==> config.mk <==
export PLATFORM = ihp-sg13g2
export DESIGN_NAME = bin_to_bcd_seq
export DESIGN_NICKNAME = d
export VERILOG_FILES = /design/src/rtl/bin_to_bcd_seq.sv
export SDC_FILE = /design/constraint.sdc
export NUM_CORES = 1
export LEC_CHECK = 0
export BUFFER_PORTS_ARGS = -buffer_cell sg13g2_buf_2
export CORE_ASPECT_RATIO = 1.2
export CORE_MARGIN = 22
export CORE_UTILIZATION = 60
export DETAILED_ROUTE_END_ITERATION = 7
export HOLD_SLACK_MARGIN = 0.1
export MAX_ROUTING_LAYER = Metal4
export PLACE_DENSITY_LB_ADDON = 0.12
export SLEW_MARGIN = 20
export SYNTH_ARGS = -nofsm -noshare
export SYNTH_HDL_FRONTEND = slang
export SYNTH_SLANG_ARGS = --single-unit
==> constraint.sdc <==
create_clock -name clk -period 3.2 [get_ports clk]
set_input_delay 0.32 -clock clk [delete_from_list [all_inputs] [get_ports clk]]
set_output_delay 0.32 -clock clk [all_outputs]
set_load 0.02 [all_outputs]
==> src/rtl/bin_to_bcd_seq.sv <==
// Sequential double-dabble binary-to-BCD converter with a valid/ready input
// handshake and a registered, held BCD result for the display decoders.
module bin_to_bcd_seq #(
    parameter int WIDTH  = 8,
    parameter int DIGITS = 3
) (
    input  logic                  clk,
    input  logic                  rst_a,
    input  logic                  in_valid,
    input  logic [WIDTH-1:0]      bin_in,
    output logic                  in_ready,
    output logic [4*DIGITS-1:0]   bcd_out,
    output logic                  out_valid,
    output logic                  overflow
);

    localparam int SW = 4 * DIGITS;
    localparam int IW = $clog2(WIDTH + 1);
    localparam logic [IW-1:0] LAST_ITER = IW'(WIDTH - 1);

    typedef enum logic [1:0] {
        S_IDLE,
        S_SHIFT,
        S_DONE
    } state_t;

    state_t             r_state;
    logic [WIDTH-1:0]   r_sreg;
    logic [SW-1:0]      r_scratch;
    logic               r_ovf_acc;
    logic [IW-1:0]      r_iter;
    logic [SW-1:0]      r_bcd;
    logic               r_overflow;
    logic               r_out_valid;
    logic               r_in_ready;

    logic [SW-1:0]      w_adj;

    // Add-3 correction is per digit with no carry; digits above 4 would exceed 9 after doubling.
    generate
        for (genvar gi = 0; gi < DIGITS; gi++) begin : g_adj
            assign w_adj[4*gi +: 4] = (r_scratch[4*gi +: 4] >= 4'd5)
                                      ? r_scratch[4*gi +: 4] + 4'd3
                                      : r_scratch[4*gi +: 4];
        end
    endgenerate

    always_ff @(posedge clk or posedge rst_a) begin
        if (rst_a) begin
            r_state     <= S_IDLE;
            r_sreg      <= '0;
            r_scratch   <= '0;
            r_ovf_acc   <= 1'b0;
            r_iter      <= '0;
            r_bcd       <= '0;
            r_overflow  <= 1'b0;
            r_out_valid <= 1'b0;
            r_in_ready  <= 1'b1;
        end else begin
            r_out_valid <= 1'b0;
            case (r_state)
                S_IDLE: begin
                    if (in_valid) begin
                        r_sreg     <= bin_in;
                        r_scratch  <= '0;
                        r_ovf_acc  <= 1'b0;
                        r_iter     <= '0;
                        r_in_ready <= 1'b0;
                        r_state    <= S_SHIFT;
                    end
                end
                S_SHIFT: begin
                    // A bit leaving the top digit means the value needs more digits than we have.
                    r_scratch <= {w_adj[SW-2:0], r_sreg[WIDTH-1]};
                    r_sreg    <= {r_sreg[WIDTH-2:0], 1'b0};
                    r_ovf_acc <= r_ovf_acc | w_adj[SW-1];
                    r_iter    <= r_iter + IW'(1);
                    if (r_iter == LAST_ITER) begin
                        r_state <= S_DONE;
                    end
                end
                S_DONE: begin
                    r_bcd       <= r_scratch;
                    r_overflow  <= r_ovf_acc;
                    r_out_valid <= 1'b1;
                    r_in_ready  <= 1'b1;
                    r_state     <= S_IDLE;
                end
                default: begin
                    r_state    <= S_IDLE;
                    r_in_ready <= 1'b1;
                end
            endcase
        end
    end

    assign in_ready  = r_in_ready;
    assign bcd_out   = r_bcd;
    assign out_valid = r_out_valid;
    assign overflow  = r_overflow;

endmodule
==> ihp-sg13g2_excerpts/config.mk <==
# Some lines of ihp-sg13g2/config.mk
# A value set with ?= is a default, which the design's own settings replace.
export DONT_USE_CELLS += \
sg13g2_lgcp_1 \
sg13g2_sighold \
sg13g2_slgcp_1 \
sg13g2_dfrbp_2
export CORE_MARGIN ?= 17.5
export PLACE_DENSITY ?= 0.65
export MIN_ROUTING_LAYER    ?= Metal2
export MAX_ROUTING_LAYER    ?= Metal5
==> ihp-sg13g2_excerpts/tech.lef <==
# Some lines of ihp-sg13g2/lef/sg13g2_tech.lef
LAYER Metal1
  TYPE ROUTING ;
  DIRECTION HORIZONTAL ;
  PITCH 0.42 ;
  WIDTH 0.16 ;
END Metal1
LAYER Metal2
  TYPE ROUTING ;
  DIRECTION VERTICAL ;
  PITCH 0.48 ;
  WIDTH 0.20 ;
END Metal2
LAYER Metal3
  TYPE ROUTING ;
  DIRECTION HORIZONTAL ;
  PITCH 0.42 ;
  WIDTH 0.20 ;
END Metal3
LAYER Metal4
  TYPE ROUTING ;
  DIRECTION VERTICAL ;
  PITCH 0.48 ;
  WIDTH 0.20 ;
END Metal4
LAYER Metal5
  TYPE ROUTING ;
  DIRECTION HORIZONTAL ;
  PITCH 0.42 ;
  WIDTH 0.20 ;
END Metal5
# Some lines of ihp-sg13g2/lef/sg13g2_stdcell.lef
SITE CoreSite
  CLASS CORE ;
  SIZE 0.48 BY 3.78 ;
END CoreSite
==> ihp-sg13g2_excerpts/setRC.tcl <==
# Some lines of ihp-sg13g2/setRC.tcl
# kohm/um and pF/um, for estimates until the routed wires are extracted.
set_layer_rc -layer Metal2 -resistance 2.53519E-03 -capacitance 1.69121E-04
set_layer_rc -layer Metal3 -resistance 1.54329E-03 -capacitance 1.82832E-04
set_layer_rc -layer Metal4 -resistance 6.31424E-04 -capacitance 1.66454E-04
set_layer_rc -layer Metal5 -resistance 6.84051E-04 -capacitance 8.57431E-05
set_wire_rc -signal -resistance 2.07259E-03 -capacitance 1.73072E-04
set_wire_rc -clock -resistance 2.48603E-03 -capacitance 1.44812E-04
==> ihp-sg13g2_excerpts/cells.lib <==
/* An excerpt, not the whole library; the values are those that the flow read. It holds, for a
   selection of cell families, the type with the most instances after synthesis of run 1. It also
   covers part of the worst setup path after layout of run 1. Delay tables are given for some arcs
   of that path. Of an arc's conditions, only those that set its delay on the path are kept. Other
   cells, attributes and tables are omitted. */
/* ihp-sg13g2/lib/sg13g2_stdcell_typ_1p20V_25C.lib */
library (sg13g2_stdcell_typ_1p20V_25C) {
  delay_model : table_lookup;
  capacitive_load_unit (1,pf);
  leakage_power_unit : "1pW";
  time_unit : "1ns";
  voltage_unit : "1V";
  input_threshold_pct_fall : 50;
  input_threshold_pct_rise : 50;
  nom_temperature : 25;
  nom_voltage : 1.2;
  output_threshold_pct_fall : 50;
  output_threshold_pct_rise : 50;
  slew_lower_threshold_pct_fall : 20;
  slew_lower_threshold_pct_rise : 20;
  slew_upper_threshold_pct_fall : 80;
  slew_upper_threshold_pct_rise : 80;
  operating_conditions (sg13g2_stdcell_typ_1p20V_25C) {
    process : 1;
    temperature : 25;
    voltage : 1.2;
  }
  lu_table_template (TIMING_DELAY_7x7ds1) {
    variable_1 : input_net_transition;
    variable_2 : total_output_net_capacitance;
  }
  cell (sg13g2_buf_1) {
    area : 7.2576;
    pin (X) {
      direction : "output";
      function : "A";
      max_capacitance : 0.3;
      timing () {
        related_pin : "A";
        timing_sense : positive_unate;
        timing_type : combinational;
        cell_rise (TIMING_DELAY_7x7ds1) {
          index_1 ("0.0186, 0.0966, 0.174, 0.3294, 0.6408, 1.263, 2.5074");
          index_2 ("0.001, 0.0234, 0.039, 0.0648, 0.108, 0.18, 0.3");
          values ( \
            "0.0497009, 0.115315, 0.158891, 0.230819, 0.350969, 0.551218, 0.884669", \
            "0.0829743, 0.149228, 0.192875, 0.26469, 0.385024, 0.585176, 0.91895", \
            "0.103788, 0.170779, 0.214343, 0.286279, 0.406452, 0.606907, 0.940268", \
            "0.132908, 0.202704, 0.246186, 0.317797, 0.437829, 0.63809, 0.971759", \
            "0.172056, 0.249008, 0.292117, 0.363637, 0.483223, 0.683356, 1.01661", \
            "0.224761, 0.315172, 0.358203, 0.429152, 0.5489, 0.747993, 1.08054", \
            "0.295565, 0.406667, 0.45348, 0.525325, 0.64542, 0.845755, 1.1786" \
          );
        }
      }
    }
    pin (A) {
      direction : "input";
      capacitance : 0.00226339;
      rise_capacitance : 0.00229273;
      fall_capacitance : 0.00223405;
    }
  }
  cell (sg13g2_dfrbpq_1) {
    area : 48.9888;
    cell_leakage_power : 510.516;
    pin (Q) {
      direction : "output";
      function : "IQ";
      max_capacitance : 0.3;
      timing () {
        related_pin : "CLK";
        timing_sense : non_unate;
        timing_type : rising_edge;
        cell_fall (TIMING_DELAY_7x7ds1) {
          index_1 ("0.0186, 0.0966, 0.174, 0.3294, 0.6408, 1.263, 2.5074");
          index_2 ("0.001, 0.0234, 0.039, 0.0648, 0.108, 0.18, 0.3");
          values ( \
            "0.154285, 0.209118, 0.243731, 0.300859, 0.396453, 0.555453, 0.820278", \
            "0.191894, 0.246853, 0.281603, 0.338701, 0.434144, 0.593605, 0.857955", \
            "0.217177, 0.272107, 0.306819, 0.363899, 0.459339, 0.618299, 0.883161", \
            "0.253708, 0.308658, 0.343414, 0.400468, 0.495945, 0.654813, 0.919667", \
            "0.304544, 0.359502, 0.394272, 0.451322, 0.546755, 0.705678, 0.97054", \
            "0.373717, 0.428682, 0.463415, 0.520528, 0.615938, 0.774976, 1.03977", \
            "0.460282, 0.51517, 0.549932, 0.607023, 0.702482, 0.861511, 1.12629" \
          );
        }
      }
    }
    pin (CLK) {
      direction : "input";
      capacitance : 0.00276968;
      rise_capacitance : 0.00296935;
      fall_capacitance : 0.00253673;
    }
    pin (D) {
      direction : "input";
      capacitance : 0.00141962;
      rise_capacitance : 0.00140953;
      fall_capacitance : 0.00142972;
    }
    pin (RESET_B) {
      direction : "input";
      capacitance : 0.00508666;
      rise_capacitance : 0.00509659;
      fall_capacitance : 0.00507838;
    }
    ff (IQ,IQN) {
      clear : "RESET_B'";
      clocked_on : "CLK";
      next_state : "D";
    }
  }
  cell (sg13g2_mux2_1) {
    area : 18.144;
    cell_leakage_power : 246.339;
    pin (X) {
      direction : "output";
      function : "(!S*A0)+(S*A1)";
      max_capacitance : 0.3;
      timing () {
        related_pin : "S";
        timing_sense : negative_unate;
        timing_type : combinational;
        when : "(A0 * !A1)";
        cell_fall (TIMING_DELAY_7x7ds1) {
          index_1 ("0.0186, 0.0966, 0.174, 0.3294, 0.6408, 1.263, 2.5074");
          index_2 ("0.001, 0.0234, 0.039, 0.0648, 0.108, 0.18, 0.3");
          values ( \
            "0.138607, 0.204684, 0.240811, 0.299048, 0.395457, 0.555442, 0.821987", \
            "0.171992, 0.237997, 0.274246, 0.332492, 0.428918, 0.58914, 0.855724", \
            "0.193266, 0.259153, 0.295551, 0.353757, 0.450214, 0.610351, 0.876965", \
            "0.223782, 0.289763, 0.326061, 0.384371, 0.480781, 0.640974, 0.90745", \
            "0.268417, 0.334422, 0.370815, 0.429111, 0.525507, 0.685743, 0.952196", \
            "0.330238, 0.396961, 0.433315, 0.491585, 0.588106, 0.748273, 1.01484", \
            "0.412935, 0.481315, 0.517845, 0.576458, 0.672935, 0.833431, 1.0999" \
          );
        }
      }
    }
    pin (A0) {
      direction : "input";
      capacitance : 0.00278055;
      rise_capacitance : 0.00282301;
      fall_capacitance : 0.00273808;
    }
    pin (A1) {
      direction : "input";
      capacitance : 0.00288461;
      rise_capacitance : 0.0029269;
      fall_capacitance : 0.00284232;
    }
    pin (S) {
      direction : "input";
      capacitance : 0.00505031;
      rise_capacitance : 0.00509659;
      fall_capacitance : 0.00500403;
    }
  }
  cell (sg13g2_nand2_1) {
    area : 7.2576;
    cell_leakage_power : 81.2456;
    pin (Y) {
      direction : "output";
      function : "!(A*B)";
      max_capacitance : 0.3;
    }
    pin (A) {
      direction : "input";
      capacitance : 0.00288593;
      rise_capacitance : 0.00292764;
      fall_capacitance : 0.00284422;
    }
    pin (B) {
      direction : "input";
      capacitance : 0.00297812;
      rise_capacitance : 0.00309603;
      fall_capacitance : 0.0028602;
    }
  }
  cell (sg13g2_nor2_1) {
    area : 7.2576;
    cell_leakage_power : 82.9235;
    pin (Y) {
      direction : "output";
      function : "!(A+B)";
      max_capacitance : 0.3;
    }
    pin (A) {
      direction : "input";
      capacitance : 0.00304068;
      rise_capacitance : 0.00301218;
      fall_capacitance : 0.00306918;
    }
    pin (B) {
      direction : "input";
      capacitance : 0.00291906;
      rise_capacitance : 0.00299277;
      fall_capacitance : 0.00284534;
    }
  }
  cell (sg13g2_o21ai_1) {
    area : 9.072;
    cell_leakage_power : 126.64;
    pin (Y) {
      direction : "output";
      function : "!((A1+A2)*B1)";
      max_capacitance : 0.3;
    }
    pin (A1) {
      direction : "input";
      capacitance : 0.00337155;
      rise_capacitance : 0.00346418;
      fall_capacitance : 0.00327892;
    }
    pin (A2) {
      direction : "input";
      capacitance : 0.0033406;
      rise_capacitance : 0.00352754;
      fall_capacitance : 0.00315366;
    }
    pin (B1) {
      direction : "input";
      capacitance : 0.00320963;
      rise_capacitance : 0.00329962;
      fall_capacitance : 0.00311964;
    }
  }
}
Word level (Yosys, flattened, before mapping)

Cells that the tools add are included.
Widths: inputs -> output; s select.

Register bits after elaboration: 42

Add/subtract/negate cells: 4
Magnitude comparators: 3
Equality and inequality tests: 5
Muxes and demuxes: 16
Bitwise logic cells: 2
Reduce and logical (&&, ||, !) cells: 5

Operators by type and width:

| kind                | count |
|---|---|
| $pmux 12 s2         | 1 |
| $mux 4              | 4 |
| $pmux 8 s2          | 1 |
| $add 4x2->4 const B | 3 |
| $ge 4x3->1 const B  | 3 |
| $mux 12             | 1 |
| $mux 8              | 1 |
| $pmux 4 s2          | 1 |
| $reduce_and 2->1    | 3 |
| $add 4x1->4 const B | 1 |
| $eq 4x3->1 const B  | 1 |
| $mux 2              | 2 |
| $ne 2x2->1 const B  | 2 |
| $pmux 1 s2          | 2 |
| $pmux 2 s2          | 1 |
| $eq 2x1->1 const B  | 1 |
| $eq 2x2->1 const B  | 1 |
| $logic_not 2->1     | 1 |
| $mux 1              | 2 |
| $reduce_bool 2->1   | 1 |
| $not 1->1           | 1 |
| $or 1x1->1          | 1 |

Longest topological paths before layout

Gate-level depths: netlist of run 1.

Depth after elaboration: 4
Gate-level depth with buffers: 6
Depth with buffers taken out: 4

Worst setup path after synthesis of run 1

Ideal clock, no wire load.

Path kind: input -> register
Start point: input port in_valid
End point: register r_sreg[7]
Setup time: 0.122 ns
Arrival time: 0.749 ns
Data required time: 3.078 ns
Setup slack: 2.329 ns
Cell stages on the path: 4
Path buffers: 2
Cell sequence: o21ai_1 buf_2 buf_8 mux2_1

Word-level cells in the longest chain between the ends: 2

Ends and longest elaborated chain:

| element                    | RTL line | RTL |
|---|---|---|
| start, declared            | 9        | `input logic in_valid,` |
| $ne 2x2->1 (no line)       | -        |  |
| $reduce_and 2->1 (no line) | -        |  |
| end signal, assigned       | 64       | `r_sreg <= bin_in;` |
| end signal, assigned       | 75       | `r_sreg <= {r_sreg[WIDTH-2:0], 1'b0};` |
| end, declared              | 28       | `logic [WIDTH-1:0] r_sreg;` |

Every way passes these cells.
A chain may end at the register's enable or synchronous reset.

Worst setup path after layout of run 1

Start point: register r_state[0]
End point: register r_sreg[4]

Word-level cells in the longest chain between the ends: 3
Elaborated cells on any way between the ends: 6

Ends and longest elaborated chain:

| element                                                          | RTL line | RTL |
|---|---|---|
| start, declared                                                  | 27       | `state_t r_state;` |
| start signal, assigned                                           | 50       | `r_state <= S_IDLE;` |
| start signal, assigned                                           | 69       | `r_state <= S_SHIFT;` |
| start signal, assigned                                           | 79       | `r_state <= S_DONE;` |
| $eq 2x1->1 / $logic_not 2->1 (equally long branches)             | 61       | `case (r_state)` |
| $reduce_bool 2->1 (no line) / $ne 2x2->1 (equally long branches) | -        |  |
| $reduce_and 2->1 (no line)                                       | -        |  |

Parallel ways exist; a longest one is shown, timed or not.

Cells and area after synthesis of run 1, for the excerpt's cell types

Cells by type:

| library cell     | count | area of all instances (sq um) |
|---|---|---|
| dfrbpq_1         | 42    | 2057.5 |
| mux2_1           | 25    | 453.6 |
| o21ai_1          | 25    | 226.8 |
| nand2_1          | 15    | 108.9 |
| nor2_1           | 11    | 79.8 |
| other types (18) | 52    | 547.8 |
| all cells        | 170   | 3474.4 |

Cell delays on the worst setup path of the routed design of run 1

Extracted parasitics: loads include the wires, and delays are computed at the effective capacitance, not at the whole load.

Path kind: register -> register
Clock arrival at the launching flip-flop: 0.2220 ns

Arcs:

| library cell | pins     | edges        | wire delay to the input (ns) | input transition (ns) | output load (pF) | cell delay (ns) | output arrival (ns) |
|---|---|---|---|---|---|---|---|
| dfrbpq_1     | CLK -> Q | rise -> fall | 0.0000                       | 0.0452                | 0.0384           | 0.2546          | 0.4766 |
| o21ai_1      | A1 -> Y  | fall -> rise | 0.0012                       | 0.1230                | 0.0276           | 0.2942          | 0.7720 |
| buf_1        | A -> X   | rise -> rise | 0.0006                       | 0.2970                | 0.0220           | 0.1915          | 0.9641 |
| buf_1        | A -> X   | rise -> rise | 0.0002                       | 0.0997                | 0.0466           | 0.2146          | 1.1790 |
| mux2_1       | S -> X   | rise -> fall | 0.0008                       | 0.1948                | 0.0046           | 0.2080          | 1.3878 |

Arrival time: 1.3878 ns
Data required time: 3.3037 ns
Setup slack: 1.9159 ns

==> results.yml, run 1 <==
layout:
  area_delta_synth_final_pct: 10.9
  final_util_pct: 70.2
  final_area_um2: 3850
  antennaDiodeCount: 0
  nets: 223
  drive_gt1_share_pct: 18.1
  instances_no_fill: 216
  nFillCells: 243
  regArea_um2: 2060
  multiInputGateArea_um2: 1270
critical_path:
  crit_fanout: 8
  cpPeakStageDelay_ps: 290
  critPathRequiredTime_ps: 3300
  slowest_stage: "o21ai_1"
  start_kind: "flop"
  worst_setup_path_end_kind: "flop"
  crit_arrival_ps: 1390
  ff2ff_setup_slack_ps: 1920
  cpLargestDelayFamily: "buffers and inverters"
  endpoint: "r_sreg[4]"
  r2r-start: "r_state[0]"
  startpoint: "r_state[0]"
  critical_path_buf_inv_count: 2
  reg2reg_to: "r_sreg[4]"
  crit_path_cell_trace: "o21ai_1 -> buf_1 -> buf_1 -> mux2_1"
  cp.depth: 4
  r2r_cells: 4
  critPathKind: "reg2reg"
  crit_top_cell: "buf_1"
timing:
  whs_ps: 289
  finalHoldViolations: 0
  rsz0062_at_grt: "no"
  finalSetupViolCount: 0
  tightest_slew_ps: 297
  fanout_violations: 0
  finalCriticalPeriod_ps: 1280
  max-slew-margin-rel_pct: 88.2
  fin_tns_setup_ps: 0
  period_share_pct: 40.1
  slew_violations: 0
  fmax_mhz: 779
  skew_ps: 4.41
global_route:
  grt_overflow_total: 0
  grt_first_pass_wirelength_mm: 8.25
  grt_pass1_vias: 1383
  antenna_found_initial: 0
  track_usage_pct: 7.45
  grt_max_degree: 9
clock_tree:
  insertion_delay_ps: 220
  cts_buffers: 9
  cts-resized-gates: 0
  cts_tree: "built"
  cts_hold_buf: 0
  clock-root-buffer: "buf_4"
  postCtsSetupBuffers: 0
  path_clk_slew_ps: 50
  cts_max_path_buffers: 2
  htree_levels: 3
  clock_sinks: 42
yosys:
  syn-num-nets: 181
  ys_warn_count: 1
  seq_area_frac_synth_pct: 59.2
  synth.avg_cell_area_um2: 20.4
  syn_area_um2: 3470
  synthCells: 170
  ys_seq_elements: 42
  synth_cell_types: 23
outcome:
  status: "complete, no violations"
die:
  die_h_um: 127
  die_area_um2: 14500
  row_count: 21
  initial_core_util_pct: 63.3
  tap_cells: 0
  core_um2: 5490
  die_x_um: 113
  pin_count: 26
run:
  drv_cap: 0
placed_design:
  dpl_cell_area_um2: 3690
  dp.final_hpwl_mm: 3.86
  placed_cells: 201
  gp_congestion: 0.591
  portBuffers: 25
drt:
  detail-route-antenna-nets: 0
  num_vias: 1338
  wl_per_cell_um: 23.5
  drtIter0Drc: 57
  wirelength_mm: 5.08
  dr.pass1.iters: 4
  viasPerCell: 6.19
  drc: 0
pwr:
  cellLeakagePower_uw: 0.126
  p_per_area_nw_per_um2: 474
  vdd_drop_max_uv: 3800
hold_path:
  hold_class: "reg2reg"
-- flip-flops by register name, summed over array words and instances (netlist names) --
register   flops
out_valid      1
r_ovf_acc      1
in_ready       1
r_scratch     12
bcd_out       12
r_sreg         8
r_state        2
r_iter         4
overflow       1
-- cell usage in the layout (no fill, tap or decap), drive strengths merged --
cell type | netlist | final
buf | 6 | 46
dfrbpq | 42 | 42
o21ai | 25 | 25
mux2 | 25 | 25
nand2 | 15 | 15
inv | 8 | 14
nor2 | 12 | 12
a21oi | 10 | 10
nor3 | 6 | 6
a21o | 4 | 4
a22oi | 4 | 4
nand3 | 3 | 3
nand2b | 3 | 3
and2 | 2 | 2
xor2 | 2 | 2
nor2b | 1 | 1
xnor2 | 1 | 1
and3 | 1 | 1
-- per-layer routing --
layer	global-route usage [%]	vias to the layer above	wire length, um
Metal5	-	-	0
Metal4	0.101	0	190
Metal2	14.2	596	2760
Metal3	7.93	31	2130
Metal1	-	711	-
-- kinds of logic after synthesis --
kind of cell	share of synthesized area [%]
AO/OA/AOI/OAI	11.8
AND/OR/NAND/NOR	10.5
flip-flops	59.2
multiplexers	13.1
buffers and inverters	4.13
XOR/XNOR	1.25
-- where the power goes --
part,total [uW],switching (uW),internal [uW]
logic,488,245,243
registers,1120,116,1000
clock network,221,112,109
total,1830,473,1350
-- worst min path at each step --
stage                     startpoint          to  slack (ps)  cells past startpoint
final                      r_iter[3]  r_state[1]         290                      1
after global routing        in_valid    in_ready         290                      3
after CTS                   in_valid    in_ready         290                      3
after detailed placement   r_iter[3]  r_state[1]         280                      1
after global placement      in_ready    in_ready         270                      2
after floorplan             in_ready    in_ready         260                      2
-- cell type report --
type	instances	area share, %
Clock buffer	9	3.39
Clock inverter	6	0.847
Inverter	8	1.18
Multi-Input combinational cell	114	33.1
Sequential cell	42	53.4
Timing Repair Buffer	37	8.14
-- Yosys cell counts (all sizes together) --
| library cell | n | area [um^2] |
|---|---|---|
| mux2 | 25 | 454 |
| nand2b | 3 | 32.7 |
| and3 | 1 | 12.7 |
| a21oi | 10 | 90.7 |
| o21ai | 25 | 227 |
| nor3 | 6 | 61.7 |
| buf | 6 | 98.0 |
| a21o | 4 | 50.8 |
| inv | 8 | 45.4 |
| nand2 | 15 | 109 |
| xor2 | 2 | 29.0 |
| nor2b | 1 | 12.7 |
| nor2 | 12 | 90.7 |
| xnor2 | 1 | 14.5 |
| and2 | 2 | 18.1 |
| dfrbpq | 42 | 2060 |
| a22oi | 4 | 43.4 |
| nand3 | 3 | 27.2 |
-- stage by stage --
step | worst slack (ps) | total power [uW]
final | 1920 | 1830
after global routing | 1830 | 1930
after CTS | 1920 | 1840
after floorplan | 1940 | 1490
after detailed placement | 1820 | 1620
after global placement | 1870 | 1590
No activity file was read; power rests on OpenSTA's default activity.
==> run 2: changes to the inputs <==
ABC_AREA = 1   (was default)
CORE_UTILIZATION = 57   (was 60)
clock period = 1.34 ns   (was 3.2 ns; I/O delays follow)
==> results.yml, run 2 <==
outcome:
  status: "complete, no violations"
yosys:
  ys_seq_elements: 42
  synth_compound_area_share_pct: 11.3
  synth_comb_area_leader: "simple AND/OR/NAND/NOR gates"
  synth_top_area_share_pct: 58.8
  netlist.top_cell.by_area: "dfrbpq_1"
  seq_area_frac_synth_pct: 58.8
  ys_warn_count: 1
  ys_top_cells_by_count: "dfrbpq_1, nand2_1, o21ai_1"
  synth.avg_cell_area_um2: 16.6
  syn_area_um2: 3500
  synth-xor-area-share_pct: 1.25
  synthTopCellsByArea: "dfrbpq_1, nand2_1, o21ai_1"
  synth_ff_type: "dfrbpq_1"
  synthCells: 210
  synthMuxAreaShare_pct: 1.04
  yosys.area_share.simple_pct: 19.8
  synth_cell_types: 21
  syn-num-nets: 221
layout:
  layout_common_cells: "nand2_1, dfrbpq_1, inv_1"
  antennaDiodeCount: 0
  final_area_um2: 3930
  drive_gt1_share_pct: 17.9
  nets: 270
  instances_no_fill: 263
  area_delta_synth_final_pct: 12.5
placed_design:
  portBuffers: 25
  placed_cells: 247
  place_worst_setup_slack_ps: 353
  dp.final_hpwl_mm: 4.29
  gp_congestion: 0.614
  dpl_cell_area_um2: 3750
clock_tree:
  clock_sinks: 42
  htree_levels: 3
  clock-root-buffer: "buf_4"
  cts_tree: "built"
  postCtsSetupBuffers: 0
  cts_max_path_buffers: 2
  cts_buffers: 9
  insertion_delay_ps: 230
  path_clk_slew_ps: 40
critical_path:
  crit_arrival_ps: 1110
  start_kind: "flop"
  critPathRequiredTime_ps: 1440
  crit_fanout: 8
  worst_setup_path_end_kind: "flop"
  critPathKind: "reg2reg"
timing:
  setup_ws_ps: 330
  fmax_mhz: 990
  skew_ps: 3.09
  finalHoldViolations: 0
  rsz0062_at_grt: "no"
  max-slew-margin-rel_pct: 89.6
  whs_ps: 136
  finalCriticalPeriod_ps: 1010
  finalSetupViolCount: 0
  tightest_slew_ps: 261
  fanout_violations: 0
  slew_violations: 0
  fin_tns_setup_ps: 0
  period_share_pct: 75.4
drt:
  num_vias: 1459
  dr.pass1.iters: 4
  wirelength_mm: 5.56
  drc: 0
  detail-route-antenna-nets: 0
  drtIter0Drc: 34
  viasPerCell: 5.55
  wl_per_cell_um: 21.1
die:
  core_um2: 5910
  initial_core_util_pct: 59.2
  pin_count: 26
  die_area_um2: 15000
  die_x_um: 115
  tap_cells: 0
  row_count: 22
  die_h_um: 130
pwr:
  vdd_drop_max_uv: 7900
  p_per_area_nw_per_um2: 1190
  cellLeakagePower_uw: 0.143
global_route:
  track_usage_pct: 7.50
  grt_first_pass_wirelength_mm: 9.04
  grt_overflow_total: 0
  grt_pass1_vias: 1512
  antenna_found_initial: 0
  grt_max_degree: 9
hold_path:
  hold_class: "in2reg"
run:
  drv_cap: 0
==> run 2: cell types whose count changed after synthesis, moves of 4 or more <==
cell      delta
nand2_1     +27
inv_1       +15
nand3_1      +8
nand2_2      +4
mux2_1      -23
a21oi_1      +7
nor3_1       -5
nor2_1       +8
nand2b_1     +4
==> run 2: layout make-up <==
type	count	area, um^2
Timing Repair Buffer	45	383
Multi-Input combinational cell	134	1170
Inverter	27	163
Fill cell	303	1970
Clock buffer	9	131
Sequential cell	42	2060
Clock inverter	6	32.7
==> run 2: worst max-delay path: stages, from the launching register on <==
cell      delay, ps
dfrbpq_1        230
inv_4            40
nor2_2          150
buf_1           140
buf_1           170
nand3_1         120
o21ai_1          50
==> run 2: final timing paths <==
path	startpoint	end	slack, ps	cells past startpoint
max	r_state[0]	r_scratch[8]	330	6
min	bin_in[6]	r_sreg[6]	140	3
max reg2reg	r_state[0]	r_scratch[8]	330	6
min reg2reg	r_iter[3]	r_state[1]	290	1
max in group asynchronous	rst_a	bcd_out[1]	750	4
min in group asynchronous	rst_a	r_sreg[6]	290	3
==> run 2: cells by family after synthesis <==
kind of cell | count (synthesis)
DFF | 42
muxes | 2
and+or+nand+nor | 86
AOI/OAI and AO/OA | 43
xor gates and xnor gates | 3
buffers and inverters | 34
==> run 2: power by group <==
group          total (uW)  internal [uW]  switching [uW]
registers            2710           2500             208
clock network         536            260             276
logic                1440            555             888
==> run 2: per-layer routing <==
| metal | up-vias | global-route usage (%) | wire [um] |
|---|---|---|---|
| Metal1 | 803 | - | - |
| Metal2 | 645 | 13.8 | 3080 |
| Metal4 | 0 | 0 | 66 |
| Metal5 | - | - | 0 |
| Metal3 | 11 | 8.41 | 2410 |
==> run 2: timing repair <==
item / CTS / global route
hold buffers: 1 / 0
setup endpoints to repair: 0 / 0
gates resized for setup: 0 / 0
hold endpoints to repair: 1 / 0
==> run 2: per-stage QoR <==
step,power [uW],utilization [%]
after detailed placement,4190,63.5
after floorplan,3790,-
after global placement,4120,63.5
after global routing,4980,66.6
after CTS,4730,66.6
final,4690,66.6
==> run 3: changes to the inputs <==
CORE_UTILIZATION = 51   (was 57)
clock period = 0.85 ns   (was 1.34 ns; I/O delays follow)
==> results.yml, run 3 (synthesis results as in run 2) <==
outcome:
  status: "finished with violations"
  violations: "setup timing"
drt:
  wl_metal4_um: 34
  detail-route-antenna-nets: 0
  drc: 0
  viasPerCell: 5.48
  wl_metal3_mm: 2.54
  drtIter0Drc: 63
  wl_per_cell_um: 21.1
  metal2_length_mm: 3.43
  dr.pass1.iters: 4
  wirelength_mm: 6.01
  num_vias: 1562
clock_tree:
  insertion_delay_ps: 230
  cts_max_path_buffers: 2
  clock_sinks: 42
  htree_levels: 3
  path_clk_slew_ps: 50
  clock-root-buffer: "buf_4"
  cts_buffers: 9
  cts_tree: "built"
global_route:
  grt_max_degree: 9
  track_usage_pct: 7.57
  busiest_layer: "Metal2"
  use_metal2_pct: 14.3
  grt_overflow_total: 0
  grt_first_pass_wirelength_mm: 9.57
  grt_pass1_vias: 1570
  metal3_usage_pct: 8.19
  antenna_found_initial: 0
  grt_util_metal4_pct: 0
timing:
  tightest_slew_ps: 240
  fmax_mhz: 1150
  max-slew-margin-rel_pct: 90.4
  slew_violations: 0
  finalHoldViolations: 0
  fanout_violations: 0
  period_share_pct: 102
  setup_ws_ps: -20.0
  finalSetupViolCount: 8
  skew_ps: 4.62
  rsz0062_at_grt: "yes"
  finalCriticalPeriod_ps: 870
critical_path:
  start_kind: "flop"
  crit_fanout: 5
  worst_setup_path_end_kind: "flop"
  crit_top_cell: "o21ai_1"
  crit_path_cell_trace: "o21ai_1 -> inv_2 -> buf_4 -> buf_8 -> o21ai_1"
  slowest_stage: "dfrbpq_2"
  crit_arrival_ps: 960
  critPathKind: "reg2reg"
  critPathRequiredTime_ps: 940
  cpPeakStageDelay_ps: 200
die:
  die_area_um2: 16100
  pin_count: 26
  tap_cells: 0
  initial_core_util_pct: 53.4
  core_um2: 6550
  die_h_um: 135
  die_x_um: 120
  row_count: 23
placed_design:
  place_worst_setup_slack_ps: -47.7
  gp_congestion: 0.581
  portBuffers: 25
  dpl_cell_area_um2: 3920
  dp.final_hpwl_mm: 4.36
pwr:
  vdd_drop_max_uv: 17200
  pwr-share-comb_pct: 34.6
  p_sw_share_pct: 29.6
  p_seq_share_pct: 54.5
  internal_power_uw: 5550
  p_per_area_nw_per_um2: 1810
  p_clk_share_pct: 10.9
  switchingPower_uw: 2340
  cellLeakagePower_uw: 0.166
layout:
  layout_common_cells: "dfrbpq_1, nand2_1, buf_2"
  nets: 292
  layout_commonest_cell: "dfrbpq_1"
  area_delta_synth_final_pct: 24.6
  drive_gt1_share_pct: 28.4
  antennaDiodeCount: 0
  final_area_um2: 4360
hold_path:
  hold_class: "in2reg"
run:
  drv_cap: 0
## run 3: changes by cell type in the layout (fill, tap and decap cells not counted), moves of 4 or more
cell	before	now
nand2_1	42	36
dlygate4sd3_1	1	7
buf_8	0	7
buf_4	9	13
inv_1	28	24
nand2_2	4	10
buf_2	26	32
## run 3: power groups by stage
stage / registers, uW / clock network (uW) / logic (uW)
after global routing: 4370 / 957 / 3050
final: 4300 / 860 / 2730
after floorplan: 4390 / 0 / 1580
after global placement: 4280 / 0 / 2390
after detailed placement: 4310 / 0 / 2470
after CTS: 4290 / 889 / 2570
## run 3: area by class of cell
| cell class | instances | area, um^2 |
|---|---|---|
| Timing Repair Buffer | 67 | 751 |
| Multi-Input combinational cell | 134 | 1200 |
| Inverter | 27 | 174 |
| Fill cell | 324 | 2200 |
| Clock buffer | 9 | 131 |
| Sequential cell | 42 | 2060 |
| Clock inverter | 6 | 32.7 |
## run 3: worst max-delay path, delay by kind of cell, from the launching register on
| kind | cells | cell delay [ps] |
|---|---|---|
| buffers and inverters | 3 | 280 |
| AO/OA/AOI/OAI | 2 | 240 |
| flip-flops | 1 | 200 |
## run 3: through the flow
step	TNS (ps)	power (uW)	util, %	cells	hold WS, ps
finish	-66.2	7890	66.5	285	114
global route	-855	8370	66.5	285	110
CTS	-6.69	7750	64.7	278	106
detailed placement	-64.5	6780	59.8	255	263
global placement	0	6670	59.8	255	260
floorplan	0	5970	-	210	184
## run 3: what timing repair did
item | CTS | global route
pin swaps | 1 | 3
hold endpoints to repair | 7 | 0
hold buffers | 7 | 0
resized for setup | 7 | 17
endpoints found under the setup margin | 11 | 29
setup buffers | 1 | 7
## run 3: worst paths after layout
kind / slack [ps] / endpoint / startpoint / depth (start not counted)
max in group asynchronous: 400 / r_scratch[8] / rst_a / 3
hold / removal: 110 / r_sreg[1] / bin_in[1] / 4
hold reg to reg: 290 / r_state[1] / r_iter[3] / 1
min in group asynchronous: 140 / bcd_out[6] / rst_a / 2
setup reg to reg: -20 / r_scratch[8] / r_state[0] / 5
setup / recovery: -20 / r_scratch[8] / r_state[0] / 5
## run 3: layer usage
metal | share of wire (%) | vias to the layer above
Metal5 | 0 | -
Metal3 | 42 | 10
Metal1 | - | 849
Metal2 | 57 | 703
Metal4 | 0.57 | 0
